==> config.mk <==
export PLATFORM = asap7
export DESIGN_NAME = ext_bus_ctrl
export DESIGN_NICKNAME = d
export VERILOG_FILES = /design/src/rtl/ext_bus_ctrl.sv
export SDC_FILE = /design/constraint.sdc
export NUM_CORES = 1
export LEC_CHECK = 0
export ABC_AREA = 1
export BUFFER_PORTS_ARGS = -buffer_cell BUFx2_ASAP7_75t_R
export CAP_MARGIN = 20
export CORE_ASPECT_RATIO = 0.75
export CORE_MARGIN = 0.5
export CORE_UTILIZATION = 30
export CORNER = TC
export DETAILED_ROUTE_END_ITERATION = 6
export SLEW_MARGIN = 20
export SYNTH_ARGS = -nofsm -noshare
export SYNTH_HDL_FRONTEND = slang
export SYNTH_SLANG_ARGS = --single-unit
==> constraint.sdc <==
# times in ps, capacitances in fF
create_clock -name clk -period 590 [get_ports clk]
set_input_delay 59 -clock clk [delete_from_list [all_inputs] [get_ports clk]]
set_output_delay 59 -clock clk [all_outputs]
set_load 5 [all_outputs]
==> src/rtl/ext_bus_ctrl.sv <==
// ext_bus_ctrl: sequences CPU/MMU memory requests onto the 8-bit shared board bus.
// Each byte of a 1..4-byte transfer gets a low/high address-latch phase on io_out,
// then a RAM or ROM access with chip enable and rd/wr strobe.
//
// Ports:
//   clk, rst                 clock, asynchronous active-high reset
//   address, read, write     request (level); only address[15:0] reach the bus
//   byte_count, wr_data      length minus one, little-endian write data
//   rd_data, rd_done         read data and its one-cycle valid pulse
//   wr_done, bus_err         write complete pulse; bus_err with it on a ROM write
//   busy                     transfer in progress
//   addr_le0, addr_le1       address-latch strobes (low / high byte)
//   ram_ce_n/rd_n/wr_n       RAM strobes, active-low
//   rom_ce_n/rd_n            ROM strobes, active-low
//   io_out, io_oe, io_in     shared bus drive value, drive enable, sample
//
// Build option: EXT_BUS_HI_SKIP_EN skips the high-byte latch phase when the
// external latch already holds the right value.
//
// All pins are registered: the FSM decodes its current state into *Nxt values,
// so pins follow the state by one cycle.
module ext_bus_ctrl #(
    parameter int unsigned STROBE_CYC  = 1,
    parameter int unsigned ACCESS_CYC  = 2,
    parameter int unsigned ROM_SEL_BIT = 15
) (
    input  logic        clk,
    input  logic        rst,
    input  logic [23:0] address,
    input  logic        read,
    input  logic        write,
    input  logic [1:0]  byte_count,
    input  logic [31:0] wr_data,
    output logic [31:0] rd_data,
    output logic        rd_done,
    output logic        wr_done,
    output logic        bus_err,
    output logic        busy,
    output logic        addr_le0,
    output logic        addr_le1,
    output logic        ram_ce_n,
    output logic        ram_rd_n,
    output logic        ram_wr_n,
    output logic        rom_ce_n,
    output logic        rom_rd_n,
    output logic [7:0]  io_out,
    output logic        io_oe,
    input  logic [7:0]  io_in
);

    localparam int unsigned MAX_CYC = (STROBE_CYC + 1 > ACCESS_CYC) ? STROBE_CYC + 1 : ACCESS_CYC;
    localparam int unsigned CNT_W   = $clog2(MAX_CYC + 1);

    localparam logic [2:0] IDLE   = 3'd0;
    localparam logic [2:0] LAT_LO = 3'd1;
    localparam logic [2:0] LAT_HI = 3'd2;
    localparam logic [2:0] ACCESS = 3'd3;
    localparam logic [2:0] TURN   = 3'd4;
    localparam logic [2:0] DONE   = 3'd5;
    localparam logic [2:0] REARM  = 3'd6;

    logic [2:0]       state, stateNxt;
    logic [CNT_W-1:0] phase, phaseNxt;
    logic [15:0]      curAddr, curAddrNxt;
    logic [1:0]       byteIdx, byteIdxNxt;
    logic [1:0]       lastIdx, lastIdxNxt;
    logic [31:0]      wrBuf, wrBufNxt;
    logic             isWrite, isWriteNxt;
    logic             isRam, isRamNxt;
    logic             sampleQ, sampleNxt;
    logic [1:0]       sampleIdx, sampleIdxNxt;
    logic             hiSkip;

    logic [31:0] rdDataNxt;
    logic        rdDoneNxt, wrDoneNxt, busErrNxt, busyNxt;
    logic        le0Nxt, le1Nxt, ioOeNxt;
    logic [7:0]  ioOutNxt;
    logic        ramCeNxt, ramRdNxt, ramWrNxt, romCeNxt, romRdNxt;

    logic        unusedHiAddr;
    assign unusedHiAddr = ^address[23:16];

`ifdef EXT_BUS_HI_SKIP_EN
    // Mirror of the external high-byte latch contents.
    logic [7:0] lastHi, lastHiNxt;
    logic       hiValid, hiValidNxt;

    assign hiSkip = hiValid && (curAddr[15:8] == lastHi);

    always_comb begin
        lastHiNxt  = lastHi;
        hiValidNxt = hiValid;
        if (state == LAT_HI) begin
            lastHiNxt  = curAddr[15:8];
            hiValidNxt = 1'b1;
        end
    end

    always_ff @(posedge clk or posedge rst) begin
        if (rst) begin
            lastHi  <= 8'h00;
            hiValid <= 1'b0;
        end else begin
            lastHi  <= lastHiNxt;
            hiValid <= hiValidNxt;
        end
    end
`else
    assign hiSkip = 1'b0;
`endif

    // Next-state, datapath and pin decode.
    always_comb begin
        stateNxt     = state;
        phaseNxt     = phase;
        curAddrNxt   = curAddr;
        byteIdxNxt   = byteIdx;
        lastIdxNxt   = lastIdx;
        wrBufNxt     = wrBuf;
        isWriteNxt   = isWrite;
        isRamNxt     = isRam;
        sampleNxt    = 1'b0;
        sampleIdxNxt = sampleIdx;
        rdDataNxt    = rd_data;
        rdDoneNxt    = 1'b0;
        wrDoneNxt    = 1'b0;
        busErrNxt    = 1'b0;
        busyNxt      = 1'b0;
        le0Nxt       = 1'b0;
        le1Nxt       = 1'b0;
        ioOeNxt      = 1'b0;
        ioOutNxt     = 8'h00;
        ramCeNxt     = 1'b1;
        ramRdNxt     = 1'b1;
        ramWrNxt     = 1'b1;
        romCeNxt     = 1'b1;
        romRdNxt     = 1'b1;

        // Read byte lands at the end of the pin-side last access cycle.
        if (sampleQ) begin
            rdDataNxt[{sampleIdx, 3'b000} +: 8] = io_in;
        end

        case (state)
            IDLE: begin
                if (read || write) begin
                    curAddrNxt = address[15:0];
                    lastIdxNxt = byte_count;
                    byteIdxNxt = 2'd0;
                    wrBufNxt   = wr_data;
                    isWriteNxt = write;
                    isRamNxt   = address[ROM_SEL_BIT];
                    phaseNxt   = '0;
                    rdDataNxt  = 32'h0;
                    // ROM is not writable: report the error without touching the bus.
                    stateNxt   = (write && !address[ROM_SEL_BIT]) ? DONE : LAT_LO;
                end
            end
            LAT_LO: begin
                busyNxt  = 1'b1;
                ioOeNxt  = 1'b1;
                ioOutNxt = curAddr[7:0];
                le0Nxt   = (phase < CNT_W'(STROBE_CYC));
                if (phase == CNT_W'(STROBE_CYC)) begin
                    phaseNxt = '0;
                    stateNxt = hiSkip ? ACCESS : LAT_HI;
                end else begin
                    phaseNxt = phase + CNT_W'(1);
                end
            end
            LAT_HI: begin
                busyNxt  = 1'b1;
                ioOeNxt  = 1'b1;
                ioOutNxt = curAddr[15:8];
                le1Nxt   = (phase < CNT_W'(STROBE_CYC));
                if (phase == CNT_W'(STROBE_CYC)) begin
                    phaseNxt = '0;
                    stateNxt = ACCESS;
                end else begin
                    phaseNxt = phase + CNT_W'(1);
                end
            end
            ACCESS: begin
                busyNxt      = 1'b1;
                ramCeNxt     = !isRam;
                romCeNxt     = isRam;
                sampleIdxNxt = byteIdx;
                if (isWrite) begin
                    ramWrNxt = 1'b0;
                    ioOeNxt  = 1'b1;
                    ioOutNxt = wrBuf[{byteIdx, 3'b000} +: 8];
                end else begin
                    ramRdNxt  = !isRam;
                    romRdNxt  = isRam;
                    sampleNxt = (phase == CNT_W'(ACCESS_CYC - 1));
                end
                if (phase == CNT_W'(ACCESS_CYC - 1)) begin
                    phaseNxt = '0;
                    if (byteIdx == lastIdx) begin
                        stateNxt = DONE;
                    end else begin
                        curAddrNxt = curAddr + 16'd1;
                        byteIdxNxt = byteIdx + 2'd1;
                        stateNxt   = isWrite ? LAT_LO : TURN;
                    end
                end else begin
                    phaseNxt = phase + CNT_W'(1);
                end
            end
            TURN: begin
                // Bus released for a cycle before we drive the next address.
                busyNxt  = 1'b1;
                stateNxt = LAT_LO;
            end
            DONE: begin
                busyNxt   = 1'b1;
                rdDoneNxt = !isWrite;
                wrDoneNxt = isWrite;
                busErrNxt = isWrite && !isRam;
                stateNxt  = REARM;
            end
            REARM: begin
                if (!read && !write) begin
                    stateNxt = IDLE;
                end
            end
            default: stateNxt = IDLE;
        endcase
    end

    // State, datapath and registered pins.
    always_ff @(posedge clk or posedge rst) begin
        if (rst) begin
            state     <= IDLE;
            phase     <= '0;
            curAddr   <= 16'h0;
            byteIdx   <= 2'd0;
            lastIdx   <= 2'd0;
            wrBuf     <= 32'h0;
            isWrite   <= 1'b0;
            isRam     <= 1'b0;
            sampleQ   <= 1'b0;
            sampleIdx <= 2'd0;
            rd_data   <= 32'h0;
            rd_done   <= 1'b0;
            wr_done   <= 1'b0;
            bus_err   <= 1'b0;
            busy      <= 1'b0;
            addr_le0  <= 1'b0;
            addr_le1  <= 1'b0;
            io_oe     <= 1'b0;
            io_out    <= 8'h00;
            ram_ce_n  <= 1'b1;
            ram_rd_n  <= 1'b1;
            ram_wr_n  <= 1'b1;
            rom_ce_n  <= 1'b1;
            rom_rd_n  <= 1'b1;
        end else begin
            state     <= stateNxt;
            phase     <= phaseNxt;
            curAddr   <= curAddrNxt;
            byteIdx   <= byteIdxNxt;
            lastIdx   <= lastIdxNxt;
            wrBuf     <= wrBufNxt;
            isWrite   <= isWriteNxt;
            isRam     <= isRamNxt;
            sampleQ   <= sampleNxt;
            sampleIdx <= sampleIdxNxt;
            rd_data   <= rdDataNxt;
            rd_done   <= rdDoneNxt;
            wr_done   <= wrDoneNxt;
            bus_err   <= busErrNxt;
            busy      <= busyNxt;
            addr_le0  <= le0Nxt;
            addr_le1  <= le1Nxt;
            io_oe     <= ioOeNxt;
            io_out    <= ioOutNxt;
            ram_ce_n  <= ramCeNxt;
            ram_rd_n  <= ramRdNxt;
            ram_wr_n  <= ramWrNxt;
            rom_ce_n  <= romCeNxt;
            rom_rd_n  <= romRdNxt;
        end
    end

endmodule

==> results.md, run 1 <==
* Status: finished, final reports clean
* Clock tree buffer depth at 2
* Clk sink count at 114
* Worst-margin pin slew at about 210 ps
* Placed wire-length estimate at 1.42 mm
* M3 wire length at 844 um
* Max Clk Rate at 2330 MHz
* Die height at between 15 and 20 um
* Skew-Pair Late Insertion Delay at 84 ps
* Area leader, netlist: DFFASRHQNx1
* Worst IR Drop VDD at 3540 uV
* Worst EP required at 665 ps
* Synth warnings at 1
* Crit path kind: reg -> reg
* Vias at 6581
* Pwr/cell area at 11500 mW/mm2
* Hold depth at 2
* Final wirelength at between 1.5 and 2 mm
* Reg-to-Reg Start: state[0]$_DFFE_PP0P_
* Final setup fails at 0
* Hold wc startpoint: io_in[4]
* Tcrit/Tclk final at 72.8%
* Core area at about 300 um2
* Post-DR wirelength/cell at 1.94 um
* Slew headroom at 35.2%
* Unrepaired setup endpoints after global routing: no
* Synth unique cells at 28
* Commonest cells after routing, fill and taps aside: BUFx2, DFFASRHQNx1, TIEHIx1
* Grt ovf at 0
* Slew Limit Fails at 0
* Most frequent CP cell: NAND2x1
* Initial Util at 30.7%
* Non-Filler Instances at 1017
* H-Tree Depth at 4
* Die Area at 343 um2
* Max layer used: M5
* Hold Crit Class: in -> reg
* Nature of the critical path endpoint: flip-flop
* # IOs at 122
* Post-Synthesis Mean Instance Area at roughly 0.14 um2
* RR Endpoint: curAddr[4]$_DFFE_PP0P_
* Slowest stage cell, crit path: AOI22x1
* Pleak at roughly 0.079 uW
* CP Max Fanout at 21
* DR vias/cell at ~6.5
* Row count at 55
* Share of cells above drive strength 1 at 30.1%
* NumNets Final at 964
* DP Area at 106 um2
* DRC viols at 0
* Max Cap Viol at 0
* Share of the synthesized area in the top cell type at 47.0%
* Initial DRC Count at 127
* Flop-to-flop setup slack at approximately 160 ps
* Reg clk slew, reported paths at 15 ps
* Root buffer cell: BUFx4
* First-pass DRT Iterations at 4
* Commonest non-fill, non-tap cell in the layout: BUFx2
* Number of global-route vias before repair at between 6000 and 7000
* Post-synthesis sequential area ratio at between 40% and 50%
* WL M2 at 906 um
* Synth top area cells: DFFASRHQNx1, NAND2x1, AO21x1
* Period minus WS final at 430 ps
* Cells on worst reg2reg path at 6
* CP delay by family, top: simple AND/OR/NAND/NOR gates
* ANT nets after route at 0
* Min-Delay Endpoint: rd_data[4]$_DFF_PP0_
* GPL Wtd Cong at 0.552
* Final Hold Vio Count at 0
* All-Layer GR Usage at around 7.2%
* Ant. Diodes at 0
* First-pass GRT wire length at 3.12 mm
* WP data arrival at 505 ps
* Fill cells at 1520
* Port bufs at 113
* CP max stage delay at 112 ps
* Yosys reg bits at around 110
* Mapped cell area at 91.9 um2
* Cell count after placement at between 900 and 1000
* Core Util, Final at roughly 38%
* Setup TNS Final at 0 ps
* Pwr Total at 1290 uW
* Post-route design area at 112 um2
* Area delta synth->final at 22.3%
* Post-Route Skew at 4.99 ps
* Num CTS Buffers at 17
* Post-CTS Setup Bufs at 0
* CTS tree: done
* Synth Instances at around 660
* Worst-path cell chain: NAND2x1 > NOR2x1 > AOI22x1 > NAND2x2 > NAND2x1 > OAI21x1
* CP Launch Type: flip-flop
* Crit path buf inv count at 0
* Largest net degree at the start of global routing at 62
* Die width at 21.2 um
* Routed wl M4 at 165 um
-- repair_timing --
| item | 4_1_cts | 5_1_grt |
|---|---|---|
| hold buffers | 19 | 0 |
| hold endpoints to repair | 19 | 0 |
| resized for setup | 0 | 0 |
| endpoints found under the setup margin | 0 | 0 |
-- kinds of logic (layout without fill, tap and decap cells) --
group / after synthesis / after routing / share of synthesized area (%)
compound gates: 192 / 192 / 22.2
simple gates: 201 / 201 / 20.4
xor+xnor: 9 / 9 / 1.57
flops: 114 / 114 / 47.0
other cells: 1 / 114 / 0.0476
buf+inv: 146 / 277 / 8.71
-- metal layers --
metal | vias up | track usage [%]
M4 | 68 | 2.43
M5 | 0 | 2.10
M1 | 2477 | -
M7 | - | 0
M2 | 3691 | 19.2
M3 | 345 | 12.1
M6 | 0 | 0
-- area by class of cell --
class | instances | area [um2] | area share (%)
Clock inverter | 6 | 0.467 | 0.415
Timing Repair Buffer | 138 | 10.2 | 9.08
Multi-Input combinational cell | 402 | 40.7 | 36.2
Tap cell | 110 | 3.21 | 2.85
Sequential cell | 114 | 43.2 | 38.4
Inverter | 107 | 4.74 | 4.22
Clock buffer | 26 | 4.93 | 4.38
Tie cell | 114 | 4.99 | 4.44
-- state kept, by name, indices dropped and copies added (netlist names) --
name	count
bus_err	1
sampleQ	1
byteIdx	2
busy	1
wrBuf	32
isWrite	1
ram_wr_n	1
addr_le0	1
addr_le1	1
ram_ce_n	1
ram_rd_n	1
lastIdx	2
rom_rd_n	1
sampleIdx	2
state	3
phase	2
io_oe	1
rom_ce_n	1
io_out	8
wr_done	1
rd_data	32
isRam	1
rd_done	1
curAddr	16
-- power breakdown --
| part | internal, uW | switching, uW |
|---|---|---|
| registers | 333 | 81.5 |
| logic | 245 | 361 |
| clock network | 173 | 98.9 |
| total | 751 | 542 |
-- through the flow --
stage / hold slack (ps) / worst slack, ps
2_1_floorplan: 59.8 / 89.8
3_3_place_gp: 61.8 / 171
3_5_place_dp: 62.4 / 168
4_1_cts: 3.64 / 164
5_1_grt: 1.30 / 141
6_report: 7.37 / 160
-- cells in the mapped netlist --
master	n
AND2x2	13
AND3x1	26
AO21x1	65
AOI21x1	11
AOI221x1	1
AOI22x1	3
BUFx12f	1
BUFx2	32
BUFx3	3
BUFx6f	3
DFFASRHQNx1	114
INVx1	106
INVx3	1
NAND2x1	102
NAND2x2	6
NAND3x1	9
NOR2x1	39
NOR2x2	2
NOR3x1	1
OA211x2	32
OA21x2	32
OA22x2	7
OAI21x1	40
OAI22x1	1
OR3x1	3
TIEHIx1	1
XNOR2x2	3
XOR2x2	6
-- worst max-delay path by stage --
stage	from	endpoint	slack, ps	cells past startpoint
2_1_floorplan	rst	ram_ce_n$_DFF_PP1_	90	1
3_3_place_gp	state[2]$_DFFE_PP0P_	curAddr[15]$_DFFE_PP0P_	171	7
3_5_place_dp	state[2]$_DFFE_PP0P_	curAddr[4]$_DFFE_PP0P_	168	7
4_1_cts	state[1]$_DFFE_PP0P_	curAddr[4]$_DFFE_PP0P_	164	7
5_1_grt	state[1]$_DFFE_PP0P_	curAddr[4]$_DFFE_PP0P_	141	7
6_report	state[0]$_DFFE_PP0P_	curAddr[4]$_DFFE_PP0P_	160	6
(Power assumes the default switching activity.)
==> run 2, diff against run 1 <==
--- a/config.mk
+++ b/config.mk
@@ -5,7 +5,7 @@
 export SDC_FILE = /design/constraint.sdc
 export NUM_CORES = 1
 export LEC_CHECK = 0
-export ABC_AREA = 1
+export ABC_AREA = 0
 export BUFFER_PORTS_ARGS = -buffer_cell BUFx2_ASAP7_75t_R
 export CAP_MARGIN = 20
 export CORE_ASPECT_RATIO = 0.75
==> constraint.sdc (replaced) <==
# times in ps, capacitances in fF
create_clock -name clk -period 370 [get_ports clk]
set_input_delay 37 -clock clk [delete_from_list [all_inputs] [get_ports clk]]
set_output_delay 37 -clock clk [all_outputs]
set_load 5 [all_outputs]
==> results.md, run 2 <==
* Die Area at 316 um2
* Max Clk Rate at 3040 MHz
* Post-Route Skew at 6.76 ps
* Synth warnings at 1
* Area of the multi-input gates at between 30 and 40 um2
* Vias at 6416
* Post-route design area at 111 um2
* Commonest cells post-synth: DFFASRHQNx1, INVx1, NAND2x1
* Largest net degree at the start of global routing at 97
* Post-CTS Setup Bufs at 0
* First-pass DRT Iterations at 4
* Skew-Pair Late Insertion Delay at between 80 and 90 ps
* Share of the synthesized area in the top cell type at 51.2%
* Share of async-settable or async-resettable flops after synthesis at 100%
* Core Util, Final at 40.2%
* Slew Limit Fails at 0
* Mapped cell area at 84.5 um2
* Most used DFF post-synth: DFFASRHQNx1
* Die width at 20.4 um
* Clock tree buffer depth at 2
* Post-DR wirelength/cell at 1.83 um
* Setup WS pre-CTS at between 40 and 50 ps
* Final Hold Vio Count at 1
* Post-Synthesis Mean Instance Area at 0.148 um2
* CP max stage delay at 84 ps
* Pleak at just under 0.08 uW
* NumNets Final at 961
* Area delta synth->final at 31.5%
* Period minus WS final at around 330 ps
* DP Area at 98.4 um2
* Slowest stage cell, crit path: DFFASRHQNx1
* CTS tree: done
* GPL Wtd Cong at 0.543
* First-pass GRT wire length at 2.95 mm
* All-Layer GR Usage at 7.33%
* Failing checks: hold timing
* Commonest non-fill, non-tap cell in the layout: BUFx2
* H-Tree Depth at 4
* Post-synthesis sequential area ratio at 51.2%
* Synth unique cells at 33
* Count leader, synth: DFFASRHQNx1
* Core area at 277 um2
* Clk sink count at 114
* Final worst setup slack at 41.5 ps
* Initial DRC Count at 195
* CP delay by family, top: compound AO/OA/AOI/OAI gates
* Port bufs at 113
* Commonest cells after routing, fill and taps aside: BUFx2, DFFASRHQNx1, TIEHIx1
* Row count at 53
* Area leader, netlist: DFFASRHQNx1
* Slew headroom at 43.1%
* WP data arrival at roughly 400 ps
* Register area at approximately 43 um2
* Fill cells at 1398
* Placed wire-length estimate at 1.26 mm
* Status: finished, violations left
* Crit path buf inv count at 0
* Worst IR Drop VDD at 6360 uV
* ANT nets after route at 0
* Yosys reg bits at ~110
* Root buffer cell: BUFx4
* Unrepaired setup endpoints after global routing: no
* Worst EP required at 445 ps
* Pwr/cell area at 19900 mW/mm2
* Initial Util at 30.5%
* Max Cap Viol at 0
* DRC viols at 0
* Reg clk slew, reported paths at 14 ps
* CP Max Fanout at 20
* Final wirelength at 1.85 mm
* Crit path kind: reg -> reg
* Hold Crit Class: in -> async
* Hold slack at -3.43 ps
* CP Launch Type: flip-flop
* # IOs at between 100 and 150
* Synth top area cells: DFFASRHQNx1, NAND2x1, OA21x2
* DR vias/cell at roughly 6.4
* Biggest regs: rd_data: 32 flops, wrBuf: 32 flops, curAddr: 16 flops
* Worst-margin pin slew at 182 ps
* Tcrit/Tclk final at between 80% and 90%
* Synth Instances at 572
* Grt ovf at 0
* Worst-path cell chain: XNOR2x2 > AND2x2 > OA21x2 > NOR2x2 > OA211x2
* Setup TNS Final at 0 ps
* Nature of the critical path endpoint: flip-flop
* Ant. Diodes at 0
* Die height at 15.5 um
* Share of cells above drive strength 1 at 43.6%
* Number of global-route vias before repair at 5998
* Final setup fails at 0
* Num CTS Buffers at 17
## run 2: cell count changes after synthesis, sizes merged, moves of 8 or more
cell / change
OA21: +20
NOR2: -33
OR3: +26
OAI21: -26
NAND3: -9
INV: -16
OR2: +15
AO222: +8
OA211: +9
AND3: -16
NAND2: -34
AO21: -42
## run 2: area by class of cell
class	instances	share of cell area, %
inverters	91	3.62
clock buffers	25	4.16
clock inverters	7	0.486
repair buffers	227	15.2
multi-input cells	326	30.4
flip-flops and latches	114	38.9
tie cells	114	4.49
well taps	106	2.78
## run 2: path summary, 6_finish.rpt
check                                        start                      end  slack (ps)  cells after the start
max                         byteIdx[0]$_DFFE_PP0P_   curAddr[0]$_DFFE_PP0P_          42                      5
min                                            rst           busy$_DFF_PP0_          -3                      3
max reg2reg                 byteIdx[0]$_DFFE_PP0P_   curAddr[0]$_DFFE_PP0P_          42                      5
min reg2reg                curAddr[15]$_DFFE_PP0P_  curAddr[15]$_DFFE_PP0P_          65                      1
max in group asynchronous                      rst    wrBuf[10]$_DFFE_PP0P_         251                      4
min in group clk                       address[15]  curAddr[15]$_DFFE_PP0P_           4                      4
## run 2: kinds of logic (layout without fill, tap and decap cells)
group	Yosys count	in the layout	share of synthesized area, %
compound gates	170	170	23.3
simple gates	154	154	16.3
other cells	1	114	0.0518
xor+xnor	2	2	0.380
buf+inv	131	350	8.84
flops	114	114	51.2
## run 2: routing by layer
| metal | track usage, % | wire length [um] | up-vias | share of wire [%] |
|---|---|---|---|---|
| M3 | 14.0 | 894 | 316 | 48 |
| M6 | 0 | 0 | 0 | 0 |
| M4 | 2.27 | 135 | 72 | 7.3 |
| M1 | - | - | 2443 | - |
| M2 | 18.0 | 775 | 3585 | 42 |
| M5 | 1.76 | 43 | 0 | 2.3 |
| M7 | 0 | 0 | - | 0 |
## run 2: where the power goes
group / leakage (uW) / switching, uW / total, uW / internal [uW]
Clock: 0.00732 / 158 / 417 / 259
Combinational: 0.0525 / 562 / 1060 / 494
Sequential: 0.0195 / 140 / 737 / 598
Total: 0.0794 / 860 / 2210 / 1350
## run 2: worst reg2reg max path: cells and delay by family, from the launching register on
family / cells / stage delay [ps]
and+or+nand+nor: 2 / 85
DFF: 1 / 84
xor gates and xnor gates: 1 / 39
AOI/OAI and AO/OA: 2 / 110
## run 2: what timing repair did
item                       in CTS  in global routing
hold buffers                  103                  0
setup endpoints to repair       0                  0
resized for setup               0                  0
hold endpoints to repair      127                  0
## run 2: per-stage QoR
| step | std cells | power (uW) |
|---|---|---|
| detailed placement | 875 | 1780 |
| floorplan | 685 | 1630 |
| global route | 1010 | 2290 |
| global placement | 875 | 1780 |
| finish | 1010 | 2210 |
| CTS | 1010 | 2220 |
==> run 3, diff against run 2 <==
--- a/config.mk
+++ b/config.mk
@@ -6,13 +6,13 @@
 export NUM_CORES = 1
 export LEC_CHECK = 0
 export ABC_AREA = 0
-export BUFFER_PORTS_ARGS = -buffer_cell BUFx2_ASAP7_75t_R
 export CAP_MARGIN = 20
 export CORE_ASPECT_RATIO = 0.75
 export CORE_MARGIN = 0.5
 export CORE_UTILIZATION = 30
 export CORNER = TC
 export DETAILED_ROUTE_END_ITERATION = 6
+export DONT_BUFFER_PORTS = 1
 export SLEW_MARGIN = 20
 export SYNTH_ARGS = -nofsm -noshare
 export SYNTH_HDL_FRONTEND = slang
==> results.md, run 3 (synthesis results as in run 2) <==
* Biggest regs: rd_data: 32 flops, wrBuf: 32 flops, curAddr: 16 flops
* Max Cap Viol at 0
* Skew-Pair Late Insertion Delay at 83 ps
* Reg clk slew, reported paths at 15 ps
* Root buffer cell: BUFx4
* First-pass GRT wire length at 3.01 mm
* Tcrit/Tclk final at 95.1%
* RR Endpoint: curAddr[6]$_DFFE_PP0P_
* Hold Crit Class: in -> reg
* Cell count after placement at 760
* Die width at a little over 20 um
* Ant. Diodes at 0
* Reg-to-Reg Start: state[1]$_DFFE_PP0P_
* DR vias/cell at about 6.5
* NumNets Final at between 900 and 1000
* Post-Route Skew at 5.68 ps
* Area delta synth->final at 27.9%
* Final Hold Vio Count at 0
* Placed wire-length estimate at 1.24 mm
* Initial Util at 30.5%
* Core area at 277 um2
* Slew headroom at 39.8%
* Slew Limit Fails at 0
* Die Area at 316 um2
* Max Clk Rate at 2840 MHz
* Unrepaired setup endpoints after global routing: no
* # IOs at ~120
* Worst IR Drop VDD at roughly 6200 uV
* CTS tree: done
* Num CTS Buffers at 17
* Flop-to-flop setup slack at 18 ps
* Fill cells at 1305
* Non-Filler Instances at 968
* Post_cts resized at 0
* Clock tree buffer depth at 2
* Post-route design area at 108 um2
* DRC viols at 0
* ANT nets after route at 0
* Commonest cells after routing, fill and taps aside: BUFx2, DFFASRHQNx1, TIEHIx1
* Commonest non-fill, non-tap cell in the layout: BUFx2
* Port bufs at 0
* Worst EP required at 434 ps
* CP Max Fanout at 18
* Grt ovf at 0
* Period minus WS final at 352 ps
* Worst-margin pin slew at approximately 190 ps
* GPL Wtd Cong at 0.544
* Pleak at 0.0750 uW
* WP data arrival at 416 ps
* Worst setup path startpoint: state[1]$_DFFE_PP0P_
* Nature of the critical path endpoint: flip-flop
* Share of cells above drive strength 1 at 40.8%
* H-Tree Depth at 4
* All-Layer GR Usage at 7.59%
* Crit path kind: reg -> reg
* Clk sink count at 114
* Row count at 53
* Critical Path End: curAddr[6]$_DFFE_PP0P_
* Largest net degree at the start of global routing at between 90 and 100
* Post-DR wirelength/cell at 2.03 um
* Final wirelength at 1.96 mm
* Status: finished, final reports clean
* Setup TNS Final at 0 ps
* Vias at 6303
* CP Launch Type: flip-flop
* First-pass DRT Iterations at 4
* Initial DRC Count at around 150
* Cells on worst reg2reg path at 6
* Core Util, Final at approximately 39%
* DP Area at 90.0 um2
* Die height at 15.5 um
* Pwr/cell area at 21000 mW/mm2
* Number of global-route vias before repair at approximately 5800
* Final setup fails at 0
[run 3: how the worst min path moves through the flow]
stage	slack, ps	start	cells past startpoint	end
after floorplan	45	address[6]	2	curAddr[6]$_DFFE_PP0P_
after global placement	45	address[12]	2	curAddr[12]$_DFFE_PP0P_
after detailed placement	46	address[8]	2	curAddr[8]$_DFFE_PP0P_
after CTS	-10	wr_data[1]	3	wrBuf[1]$_DFFE_PP0P_
after global routing	1	io_in[4]	3	rd_data[20]$_DFF_PP0_
final	7	io_in[5]	3	rd_data[13]$_DFF_PP0_
[run 3: critical path: stages (launching register included)]
cell and delay [ps]:
DFFASRHQNx1 86, INVx1 35, AND3x1 38, AND2x2 53
NOR2x2 58, AOI22x1 29, BUFx2 24
[run 3: per-stage QoR]
stage                     hold WS (ps)  power [uW]  worst slack [ps]
final                             6.86        2270              18.0
after global placement            45.4        1690              45.2
after floorplan                   44.7        1630              75.1
after global routing              1.36        2350              7.91
after CTS                        -9.56        2270              26.2
after detailed placement          45.6        1690              42.6
[run 3: final cells by class]
type	instances	area [um2]	share of cell area [%]
clock inverters	6	0.496	0.459
multi-input cells	326	33.7	31.2
flip-flops and latches	114	43.2	40.0
well taps	106	3.09	2.86
repair buffers	185	13.7	12.7
clock buffers	26	4.72	4.37
inverters	91	4.02	3.73
tie cells	114	4.99	4.62
[run 3: power breakdown]
| part | internal (uW) | total [uW] | switching, uW |
|---|---|---|---|
| Combinational | 526 | 1100 | 575 |
| Clock | 264 | 426 | 162 |
| Sequential | 598 | 746 | 148 |
[run 3: what timing repair did]
| item | CTS | global route |
|---|---|---|
| endpoints found under the hold margin | 139 | 17 |
| hold buffers | 159 | 17 |
| setup buffers | 0 | 0 |
[run 3: metal layers]
layer,GRT usage (%),up-vias,wire length [um]
M7,0,-,0
M6,0,0,0
M5,2.04,0,59
M4,2.74,74,187
M3,14.4,353,937
M2,18.2,3517,777
M1,-,2359,-
